[config.mk]
export PLATFORM = asap7
export DESIGN_NAME = run_launcher
export DESIGN_NICKNAME = d
export VERILOG_FILES = /design/src/rtl/run_launcher.sv
export SDC_FILE = /design/constraint.sdc
export NUM_CORES = 1
export LEC_CHECK = 0
export BUFFER_PORTS_ARGS = -buffer_cell BUFx2_ASAP7_75t_R
export CORE_ASPECT_RATIO = 1.1
export CORE_MARGIN = 1
export CORE_UTILIZATION = 63
export CORNER = TC
export DETAILED_ROUTE_END_ITERATION = 10
export PLACE_DENSITY_LB_ADDON = 0.25
export SYNTH_ARGS = -nofsm -noshare
export SYNTH_HDL_FRONTEND = slang
export SYNTH_SLANG_ARGS = --single-unit
[constraint.sdc]
# times in ps, capacitances in fF
create_clock -name Clk -period 525 [get_ports Clk]
set_input_delay 105 -clock Clk [delete_from_list [all_inputs] [get_ports Clk]]
set_output_delay 105 -clock Clk [all_outputs]
set_load 5 [all_outputs]
[src/rtl/run_launcher.sv]
// Run launcher: puts a processor core through reset and start, waits for the
// core to finish or time out, then reads a 4-byte result from data memory.
module run_launcher #(
    parameter int unsigned INIT_CYCLES = 2,
    parameter int unsigned TIMEOUT     = 1023,
    parameter logic [7:0]  RD_BASE     = 8'h04
) (
    input  logic        Clk,
    input  logic        Reset,
    input  logic        Go,
    output logic        Busy,
    output logic        CoreReset,
    output logic        CoreStart,
    input  logic        CoreAck,
    output logic [7:0]  DmAddr,
    input  logic [7:0]  DmRdData,
    output logic [31:0] Result,
    output logic        Done,
    output logic        TimedOut
);

    localparam int unsigned CNT_W    = 16;
    localparam int unsigned STEP_W   = 4;
    localparam int unsigned RD_BYTES = 4;

    typedef enum logic [2:0] {
        IDLE   = 3'd0,
        INIT   = 3'd1,
        LAUNCH = 3'd2,
        RUN    = 3'd3,
        SETTLE = 3'd4,
        READ   = 3'd5,
        FIN    = 3'd6
    } state_t;

    state_t            state;
    state_t            state_nxt;
    logic [STEP_W-1:0] step;
    logic [STEP_W-1:0] step_nxt;
    logic [CNT_W-1:0]  cnt;
    logic [CNT_W-1:0]  cnt_nxt;
    logic [CNT_W-1:0]  cnt_inc;
    logic              timeout_hit;
    logic              go_accept;

    logic [23:0]       shadow;

    logic              busy_d;
    logic              core_reset_d;
    logic              core_start_d;
    logic              done_d;
    logic [7:0]        dm_addr_d;

    assign cnt_inc   = cnt + 1'b1;
    assign go_accept = (state == IDLE) && Go;

    // State register plus the phase step and RUN cycle counter
    always_ff @(posedge Clk or negedge Reset) begin
        if (!Reset) begin
            state <= IDLE;
            step  <= '0;
            cnt   <= '0;
        end else begin
            state <= state_nxt;
            step  <= step_nxt;
            cnt   <= cnt_nxt;
        end
    end

    // Next-state logic; CoreAck only matters while in RUN
    always_comb begin
        state_nxt   = state;
        step_nxt    = step;
        cnt_nxt     = cnt;
        timeout_hit = 1'b0;
        case (state)
            IDLE: begin
                if (Go) begin
                    state_nxt = INIT;
                    step_nxt  = '0;
                    cnt_nxt   = '0;
                end
            end
            INIT: begin
                if (step == STEP_W'(INIT_CYCLES - 1)) begin
                    state_nxt = LAUNCH;
                    step_nxt  = '0;
                end else begin
                    step_nxt = step + 1'b1;
                end
            end
            LAUNCH: begin
                state_nxt = RUN;
            end
            RUN: begin
                cnt_nxt = cnt_inc;
                // an ack on the final allowed cycle still counts as success
                if (CoreAck) begin
                    state_nxt = SETTLE;
                end else if (cnt_inc == CNT_W'(TIMEOUT)) begin
                    state_nxt   = FIN;
                    timeout_hit = 1'b1;
                end
            end
            SETTLE: begin
                state_nxt = READ;
                step_nxt  = '0;
            end
            READ: begin
                // four address cycles plus one trailing data-capture cycle
                if (step == STEP_W'(RD_BYTES)) begin
                    state_nxt = FIN;
                    step_nxt  = '0;
                end else begin
                    step_nxt = step + 1'b1;
                end
            end
            FIN: begin
                state_nxt = IDLE;
            end
            default: begin
                state_nxt = IDLE;
            end
        endcase
    end

    // Output values for the upcoming state, registered below
    always_comb begin
        busy_d       = (state_nxt != IDLE);
        core_start_d = (state_nxt == INIT) || (state_nxt == LAUNCH);
        core_reset_d = CoreReset;
        done_d       = (state_nxt == FIN);
        dm_addr_d    = 8'h00;
        if (state_nxt == INIT) begin
            core_reset_d = 1'b1;
        end else if (state_nxt == LAUNCH) begin
            core_reset_d = 1'b0;
        end
        if ((state_nxt == READ) && (step_nxt < STEP_W'(RD_BYTES))) begin
            dm_addr_d = RD_BASE + 8'(step_nxt);
        end
    end

    // Registered outputs, result shadow and timeout flag
    always_ff @(posedge Clk or negedge Reset) begin
        if (!Reset) begin
            Busy      <= 1'b0;
            CoreReset <= 1'b1;
            CoreStart <= 1'b0;
            DmAddr    <= 8'h00;
            Done      <= 1'b0;
            TimedOut  <= 1'b0;
            Result    <= 32'h0;
            shadow    <= 24'h0;
        end else begin
            Busy      <= busy_d;
            CoreReset <= core_reset_d;
            CoreStart <= core_start_d;
            DmAddr    <= dm_addr_d;
            Done      <= done_d;
            if (go_accept) begin
                TimedOut <= 1'b0;
            end else if (timeout_hit) begin
                TimedOut <= 1'b1;
            end
            // data lags the address by one cycle; last byte lands with the word
            if (state == READ) begin
                case (step)
                    STEP_W'(1): shadow[23:16] <= DmRdData;
                    STEP_W'(2): shadow[15:8]  <= DmRdData;
                    STEP_W'(3): shadow[7:0]   <= DmRdData;
                    STEP_W'(4): Result        <= {shadow, DmRdData};
                    default: ;
                endcase
            end
        end
    end

endmodule

==> results of run 1 <==
==> stage by stage <==
step,total power [mW],setup WS (ps),instances,hold WS [ps],cell area [um^2]
after floorplan,0.4800,187.8,500,60.05,65.14
after global placement,0.5179,148.4,602,61.93,69.28
after detailed placement,0.5226,136.8,602,63.01,69.28
after CTS,0.6323,126.6,617,50.48,70.89
after global routing,0.6524,110.5,617,45.52,70.89
final,0.6325,119.6,617,49.06,70.89
==> cell usage in the layout (no fill, tap or decap), drive strengths merged, types with 3 or more instances in the layout <==
cell type  synthesis  routed
OAI21              9       9
INV               61      62
NAND2             31      31
OR4                8       8
OR3                9       9
TIEHI              1      87
AND3               7       7
TIELO              1       5
OA21              31      31
AND4               5       5
OR2                5       5
AO21              48      48
XNOR2              3       3
DFFASRHQN         87      87
NOR2              30      30
AND2              21      21
BUF               25      67
AO32               5       5
AO22               4       4
==> flip-flops by register name, indices dropped and copies added, names as in the netlist <==
name,cells
state,3
CoreReset,1
Busy,1
Done,1
CoreStart,1
cnt,16
shadow,24
DmAddr,3
step,4
Result,32
TimedOut,1
==> cells by family after synthesis <==
family / after synthesis
AND/OR/NAND/NOR: 120
AO/OA/AOI/OAI: 111
flip-flops: 87
buffers and inverters: 86
XOR/XNOR: 4
other: 2
==> power groups by stage <==
stage          combinational (mW)  clock, mW  sequential [mW]
3_3_place_gp                0.245          0            0.273
4_1_cts                     0.249      0.114            0.269
6_report                    0.249      0.114            0.270
5_1_grt                     0.260      0.119            0.273
2_1_floorplan               0.217          0            0.263
3_5_place_dp                0.248          0            0.275
==> synthesized netlist by cell type (3+ instances only) <==
master and number:
AND2x2 21, AND3x1 7, AND4x1 5, AO21x1 48, AO22x1 4, AO32x1 4, BUFx2 20, BUFx3 3
DFFASRHQNx1 87, INVx1 61, NAND2x1 31, NOR2x1 30, OA21x2 31, OAI21x1 9, OR2x2 4, OR3x1 9
OR4x1 7, XNOR2x2 3
==> worst paths after layout <==
check | cells past startpoint | end | startpoint | slack (ps)
worst max-delay path | 6 | Result[25] | step[0] | 120
worst min-delay path | 1 | Busy | Reset | 49
worst max register to register | 6 | Result[25] | step[0] | 120
worst min register to register | 1 | cnt[12] | cnt[12] | 60
max in group asynchronous | 2 | shadow[17] | Reset | 349
min in group Clk | 2 | Result[7] | DmRdData[7] | 57
==> routing by layer <==
metal | routed length (um) | global-route usage | up-vias | share of wire
M1 | - | - | 1500 | -
M5 | 47 | 0.03901 | 0 | 0.045
M2 | 352 | 0.2054 | 2219 | 0.34
M6 | 0 | 0 | 0 | 0
M3 | 551 | 0.1999 | 243 | 0.53
M4 | 94 | 0.02355 | 55 | 0.090
M7 | 0 | 0 | - | 0
==> final cells by class <==
cell class | instances | area share
Timing Repair Buffer | 53 | 0.05594
Inverter | 61 | 0.03764
Tap cell | 74 | 0.03044
Tie cell | 92 | 0.05677
Sequential cell | 87 | 0.4652
Clock inverter | 1 | 0.001234
Multi-Input combinational cell | 235 | 0.3313
Clock buffer | 14 | 0.02139
==> results.toml, run 1 <==
[global_routing]
grt_overflow = 0
grt_pass1_vias = 3672
grt_max_degree = 45
grt_pass1_wl_um = 1715
grt_use_total = 0.09527

[logic_synthesis]
netlist_area_um2 = 61.21
ys_seq_elements = 87
synth_comb_area_leader = "compound AO/OA/AOI/OAI gates"
postSynth.asyncResetShare = 1.000
synth_cells = 410
yosysUniqueCellTypes = 38
netlist.area_leader.share = 0.5388
syn_avg_cell_area_um2 = 0.1493
synth_fa_ha_area_frac = 0
synth_ff_type = "DFFASRHQNx1"
synth_compound_area_frac = 0.1925
yosys.area.top_type = "DFFASRHQNx1"
synth_area_leaders = "DFFASRHQNx1 (54%), AO21x1 (6.9%), OA21x2 (5.2%), NAND2x1 (4.4%), INVx1 (4.4%)"
yosysSeqAreaShare = 0.5388
synth-simple-area-share = 0.1808
synth_xor_area_frac = 0.01048
yosysWarnings = 1

[power]
p_comb_frac = 0.394
netSwitchingFraction = 0.3966
internal_power_mw = 0.3816
seqPwrFrac = 0.426
clockPowerShare = 0.180
vdd_drop_max_mv = 3.004
power_density_nw_per_um2 = 8923
power_leakage_nw = 50.59
p_sw_mw = 0.2508

[clocking]
clk_pin_slew_ps = 41
cts_setup_buffers = 0
clock_latency_ps = 67
clk_path_buf_depth = 2
cts_tree = "built"
cts_sinks = 87
ctsHoldBuffers = 0
cts_made_buffers = 9
htreeDepth = 3
cts_resized = 0
cts_root_buffer = "BUFx2"

[flow_run]
maxCapViolations = 0

[detailed_routing]
wl_um = 1045
vias = 4017
drc = 0
drtIter0Drc = 124
via_per_inst = 6.511
ant_nets = 0
firstDrtPassIters = 4
wl_per_cell_um = 1.694

[timing]
worst_pin_slew_ps = 155.1
slew_violations = 0
max_freq_ghz = 2.467
period_share = 0.7722
finalCriticalPeriod_ps = 405.4
setup_viol = 0
rsz0062_at_grt = "false"
clock_skew_ps = 6.473
timing.setup.tns_ps = 0
finalHoldViolCount = 0
relSlewSlack = 0.5153

[critical_path]
path_class = "register to register"
start_kind = "register"
critical_path.top_delay_family = "simple AND/OR/NAND/NOR gates"
worst-path-buf-inv = 2
crit_path_end_kind = "register"
path_max_fanout = 39
crit_slowest_cell = "AND4x1"
crit_path_cell_trace = "INVx1 > OR4x1 > NOR2x1 > AND4x1 > BUFx6f > OA21x2"
worstPathRequired_ps = 575
arrival_ps = 455
slowest_delay_ps = 97

[floorplan]
num_rows = 37
core_um2 = 93.33
ios = 57
start_util = 0.6558
die-width_um = 11.40
die-area_um2 = 140.6
fp.dieH_um = 12.34

[hold_path]
holdCritPathClass = "input pin to asynchronous set/reset pin"

[finish]
fillers = 451
antennaDiodeCount = 0
area_growth_pct = 15.82
num-nets-final = 551
drive_gt1_frac = 0.2541
fin_util = 0.7596
regArea_um2 = 32.98
multi_input_area_um2 = 23.49

[outcome]
status = "finished, final reports clean"

[placement]
dp_hpwl_um = 765
io_buffers = 51
gp_congestion = 0.5598
Power figures use the tool's default switching activity.
==> run 2, diff against run 1 <==
--- a/config.mk
+++ b/config.mk
@@ -5,10 +5,11 @@
 export SDC_FILE = /design/constraint.sdc
 export NUM_CORES = 1
 export LEC_CHECK = 0
+export ABC_AREA = 1
 export BUFFER_PORTS_ARGS = -buffer_cell BUFx2_ASAP7_75t_R
 export CORE_ASPECT_RATIO = 1.1
 export CORE_MARGIN = 1
-export CORE_UTILIZATION = 63
+export CORE_UTILIZATION = 59
 export CORNER = TC
 export DETAILED_ROUTE_END_ITERATION = 10
 export PLACE_DENSITY_LB_ADDON = 0.25
==> constraint.sdc (replaced) <==
# times in ps, capacitances in fF
create_clock -name Clk -period 400 [get_ports Clk]
set_input_delay 80 -clock Clk [delete_from_list [all_inputs] [get_ports Clk]]
set_output_delay 80 -clock Clk [all_outputs]
set_load 5 [all_outputs]
==> run 2 against run 1 <==
Effect of this change:
- via count is 5.2% higher
- clock power increased by 39%
- largest power group is now combinational cells
- worst hold slack worse by 22 ps
- critical endpoint is now shadow[7]
- die area up 11%
- synthesized cell count up 17%
- count of clock-buffer cells in the layout is 2 lower
- critical path depth unchanged
- sequential power rose by 40%
- routed wire length is 2.5% higher
- design area up 6.7%
- synthesized area rose by 6.1%
==> results.toml, run 2 <==
[outcome]
status = "finished, final reports clean"

[critical_path]
rr_startpoint = "state[0]"
worstReg2RegEnd = "shadow[7]"
reg2reg_depth = 6
crit_path_end_kind = "register"
path_class = "register to register"
start_kind = "register"
arrival_ps = 392
path_max_fanout = 16
r2r_slack_ps = 55
worstPathRequired_ps = 448

[logic_synthesis]
synthTopCellsByCount = "INVx1 (108), DFFASRHQNx1 (87), NOR2x1 (84)"
yosysSeqAreaShare = 0.5077
synth_area_leaders = "DFFASRHQNx1 (51%), NOR2x1 (11%), AO21x1 (9.4%), INVx1 (7.3%), NAND2x1 (3.2%)"
yosysWarnings = 1
ys_seq_elements = 87
synth_xor_area_frac = 0.01010
netlist.area_leader.share = 0.5077
synth_ff_type = "DFFASRHQNx1"
synth_cells = 478
synth-simple-area-share = 0.2213
netlist_area_um2 = 64.95
synth_comb_area_leader = "simple AND/OR/NAND/NOR gates"
yosys.area.top_type = "DFFASRHQNx1"
synth_compound_area_frac = 0.1625
yosysUniqueCellTypes = 32
synth.most_common_cell = "INVx1"
syn_avg_cell_area_um2 = 0.1359
postSynth.asyncResetShare = 1.000
synth_fa_ha_area_frac = 0

[floorplan]
core_um2 = 107.3
start_util = 0.6053
ios = 57
fp.dieH_um = 13.00
num_rows = 40
die-width_um = 12.00
die-area_um2 = 156.1

[timing]
worst_pin_slew_ps = 159.6
relSlewSlack = 0.5014
timing.setup.tns_ps = 0
finalCriticalPeriod_ps = 344.7
finalHoldViolCount = 0
hold_ws_ps = 26.99
clock_skew_ps = 4.137
max_freq_ghz = 2.901
setup_ws_ps = 55.26
setup_viol = 0
slew_violations = 0
rsz0062_at_grt = "false"
period_share = 0.8618

[global_routing]
grt_pass1_vias = 4014
grt_max_degree = 52
grt_use_total = 0.08757
grt_overflow = 0
grt_pass1_wl_um = 1808

[detailed_routing]
via_per_inst = 6.053
drtIter0Drc = 93
wl_um = 1071
firstDrtPassIters = 3
wl_per_cell_um = 1.534
ant_nets = 0
drc = 0
vias = 4225

[finish]
area_growth_pct = 16.45
stdcell_area_um2 = 75.64
final_cell_mix = "INVx1 (108), DFFASRHQNx1 (87), TIEHIx1 (87)"
fin_cells = 698
fin_util = 0.7049
largest-register = "Result"
final_common_cell = "INVx1"
top_regs = "Result: 32 flops, shadow: 24 flops, cnt: 16 flops"
fillers = 571
num-nets-final = 625
drive_gt1_frac = 0.1521
largest_register_ffs = 32
antennaDiodeCount = 0

[power]
finalPower_mw = 0.9189
vdd_drop_max_mv = 5.395
power_leakage_nw = 50.45
power_density_nw_per_um2 = 12150

[placement]
pre_cts_ws_ps = 55.28
dp_hpwl_um = 810.7
placed_area_um2 = 73.85
dp.cells = 682
gp_congestion = 0.5419
io_buffers = 51

[clocking]
clk_path_buf_depth = 2
htreeDepth = 3
cts_setup_buffers = 0
cts_root_buffer = "BUFx4"
cts_tree = "built"
clock_latency_ps = 64
cts_sinks = 87
cts_resized = 0
clk_pin_slew_ps = 25
ctsHoldBuffers = 0
cts_made_buffers = 9

[flow_run]
maxCapViolations = 0

[hold_path]
holdCritPathClass = "input pin to asynchronous set/reset pin"
[run 2: cell types whose count changed in the layout (fill, tap and decap cells not counted), sizes merged, moves of 6 or more]
cell,delta
OR4,-7
AOI21,+6
AO21,+22
INV,+50
AND2,-12
OR3,-6
OA21,-29
NAND3,+6
NOR2,+58
[run 2: power by group]
part           switching, mW  internal [mW]  total [mW]  leakage [nW]
registers             0.0568          0.320       0.377          13.2
clock network         0.0868         0.0722       0.159          2.22
logic                  0.225          0.158       0.383          35.0
total                  0.369          0.550       0.919          50.4
[run 2: worst max path at each step]
stage                         from         to  slack (ps)
after detailed placement    cnt[1]       Busy          55
after CTS                   cnt[1]       Busy          56
after floorplan             cnt[1]       Busy          79
after global placement      cnt[1]       Busy          63
after global routing      state[0]  shadow[7]          41
final                     state[0]  shadow[7]          55
[run 2: per-layer routing]
metal	vias up	share of wire	GRT usage	wire length (um)
M1	1647	-	-	-
M2	2301	0.35	0.1885	380
M3	231	0.53	0.1903	572
M4	46	0.077	0.02489	82
M5	0	0.033	0.02466	35
M6	0	0	0	0
M7	-	0	0	0
[run 2: critical path: stages, from the launching register on]
cell,delay [ps]
DFFASRHQNx1,80
INVx1,26
AND3x1,45
INVx1,20
OR5x1,98
NAND2x1,30
OA21x2,26
[run 2: kinds of logic after synthesis]
| kind of cell | count (synthesis) |
|---|---|
| other cells | 2 |
| buf+inv | 129 |
| flops | 87 |
| compound gates | 107 |
| xor+xnor | 4 |
| simple gates | 149 |
[run 2: area by class of cell]
type	instances	area (um^2)	share of cell area
clock buffer	12	1.473	0.01947
inverter	108	4.724	0.06245
tap	80	2.333	0.03084
sequential	87	32.98	0.4360
timing repair buffer	55	4.199	0.05551
tie	92	4.024	0.05320
multi-input combinational	260	25.59	0.3383
clock inverter	4	0.3208	0.004241
==> run 3, diff against run 2 <==
--- a/config.mk
+++ b/config.mk
@@ -7,7 +7,7 @@
 export LEC_CHECK = 0
 export ABC_AREA = 1
 export BUFFER_PORTS_ARGS = -buffer_cell BUFx2_ASAP7_75t_R
-export CORE_ASPECT_RATIO = 1.1
+export CORE_ASPECT_RATIO = 0.9
 export CORE_MARGIN = 1
 export CORE_UTILIZATION = 59
 export CORNER = TC
==> run 3 against run 2 <==
Effect of this change:
- cell count is 1.1% lower
- worst hold slack better by 5.9 ps
- critical path depth unchanged
- largest power group unchanged
==> results.toml, run 3 (same netlist as run 2, synthesis figures left out) <==
[critical_path]
crit_path_end_kind = "register"
path_class = "register to register"
start_kind = "register"
crit_slowest_cell = "OR5x1"
worst-path-buf-inv = 2
crit_path_cell_trace = "INVx1 > AND3x1 > INVx1 > OR5x1 > NAND2x1 > OA21x2"
path_common_cell = "INVx1"
critical_path.top_delay_family = "simple AND/OR/NAND/NOR gates"
arrival_ps = 390
path_max_fanout = 16
slowest_delay_ps = 97
worstPathRequired_ps = 446

[finish]
drive_gt1_frac = 0.1521
final_cell_mix = "INVx1 (108), DFFASRHQNx1 (87), TIEHIx1 (87)"
largest_register_ffs = 32
final_common_cell = "INVx1"
multi_input_area_um2 = 25.59
antennaDiodeCount = 0
regArea_um2 = 32.98
area_growth_pct = 16.00
fillers = 574
num-nets-final = 626
fin_cells = 690
top_regs = "Result: 32 flops, shadow: 24 flops, cnt: 16 flops"
largest-register = "Result"

[power]
clockPowerShare = 0.164
p_sw_mw = 0.3748
power_density_nw_per_um2 = 12070
power_leakage_nw = 50.35
netSwitchingFraction = 0.4122
finalPower_mw = 0.9092
p_comb_frac = 0.422
seqPwrFrac = 0.413
internal_power_mw = 0.5344
vdd_drop_max_mv = 6.126

[detailed_routing]
dr_wl_m3_um = 530
drc = 0
wl_um = 1056
wl_per_cell_um = 1.530
drtIter0Drc = 101
firstDrtPassIters = 2
via_per_inst = 6.033
ant_nets = 0
vias = 4163
highest_layer = "M5"
m2Wirelength_um = 386
wl_m4_um = 101

[clocking]
clk_pin_slew_ps = 30
htreeDepth = 3
cts_sinks = 87
ctsHoldBuffers = 0
cts_tree = "built"
cts_made_buffers = 9
clock_latency_ps = 65
cts_root_buffer = "BUFx4"
cts_setup_buffers = 0
clk_path_buf_depth = 2
cts_resized = 0

[floorplan]
num_rows = 36
die-area_um2 = 156.1
start_util = 0.6066
fp.dieH_um = 11.95
die-width_um = 13.06
ios = 57
core_um2 = 107.1

[hold_path]
holdCritPathClass = "input pin to register"

[timing]
timing.setup.tns_ps = 0
clock_skew_ps = 5.548
max_freq_ghz = 2.906
finalHoldViolCount = 0
period_share = 0.8603
setup_viol = 0
worst_pin_slew_ps = 171.9
relSlewSlack = 0.4628
setup_ws_ps = 55.86
slew_violations = 0
rsz0062_at_grt = "false"
finalCriticalPeriod_ps = 344.1

[global_routing]
grt_overflow = 0
grt_pass1_wl_um = 1800
grt_pass1_vias = 3985
grt_max_degree = 48
grt_use_total = 0.08867

[placement]
dp_hpwl_um = 794.2
gp_congestion = 0.5125
pre_cts_ws_ps = 54.85
dp.cells = 675
io_buffers = 51

[outcome]
status = "finished, final reports clean"

[flow_run]
maxCapViolations = 0
run 3: worst reg2reg max path, stage by stage, from the launching register on:
cell and delay (ps):
DFFASRHQNx1 82, INVx1 25, AND3x1 45, INVx1 20, OR5x1 97, NAND2x1 31
OA21x2 26
run 3: power by group through the flow:
stage               sequential [mW]  combinational (mW)  clock (mW)
floorplan                     0.376               0.311           0
global placement              0.382               0.379           0
detailed placement            0.383               0.384           0
CTS                           0.376               0.386       0.151
global route                  0.381               0.404       0.158
finish                        0.376               0.384       0.149
run 3: through the flow:
stage | util | cell area (um^2) | hold slack [ps]
after floorplan | - | 68.89 | 53.33
after global placement | 0.6887 | 73.75 | 58.22
after detailed placement | 0.6887 | 73.75 | 61.28
after CTS | 0.7037 | 75.35 | 33.35
after global routing | 0.7037 | 75.35 | 30.34
final | 0.7037 | 75.35 | 32.89
run 3: final cells by class:
class                           count  share of cell area
Sequential cell                    87              0.4377
Multi-Input combinational cell    260              0.3396
Inverter                          108             0.06269
Timing Repair Buffer               56             0.05747
Tie cell                           92             0.05341
Tap cell                           72             0.02786
Clock buffer                       10             0.01451
Clock inverter                      5            0.006772
run 3: worst paths after layout:
kind | startpoint | to | slack (ps) | depth (start not counted)
worst max-delay path | state[0] | shadow[7] | 56 | 6
worst min-delay path | DmRdData[3] | Result[3] | 33 | 2
worst max register to register | state[0] | shadow[7] | 56 | 6
worst min register to register | TimedOut | TimedOut | 59 | 1
max in group asynchronous | Reset | Result[22] | 254 | 2
min in group asynchronous | Reset | cnt[2] | 43 | 1
run 3: per-layer routing:
| metal | up-vias | GRT usage |
|---|---|---|
| M5 | 0 | 0.02554 |
| M6 | 0 | 0 |
| M7 | - | 0 |
| M3 | 206 | 0.1824 |
| M1 | 1648 | - |
| M2 | 2267 | 0.2029 |
| M4 | 42 | 0.02494 |
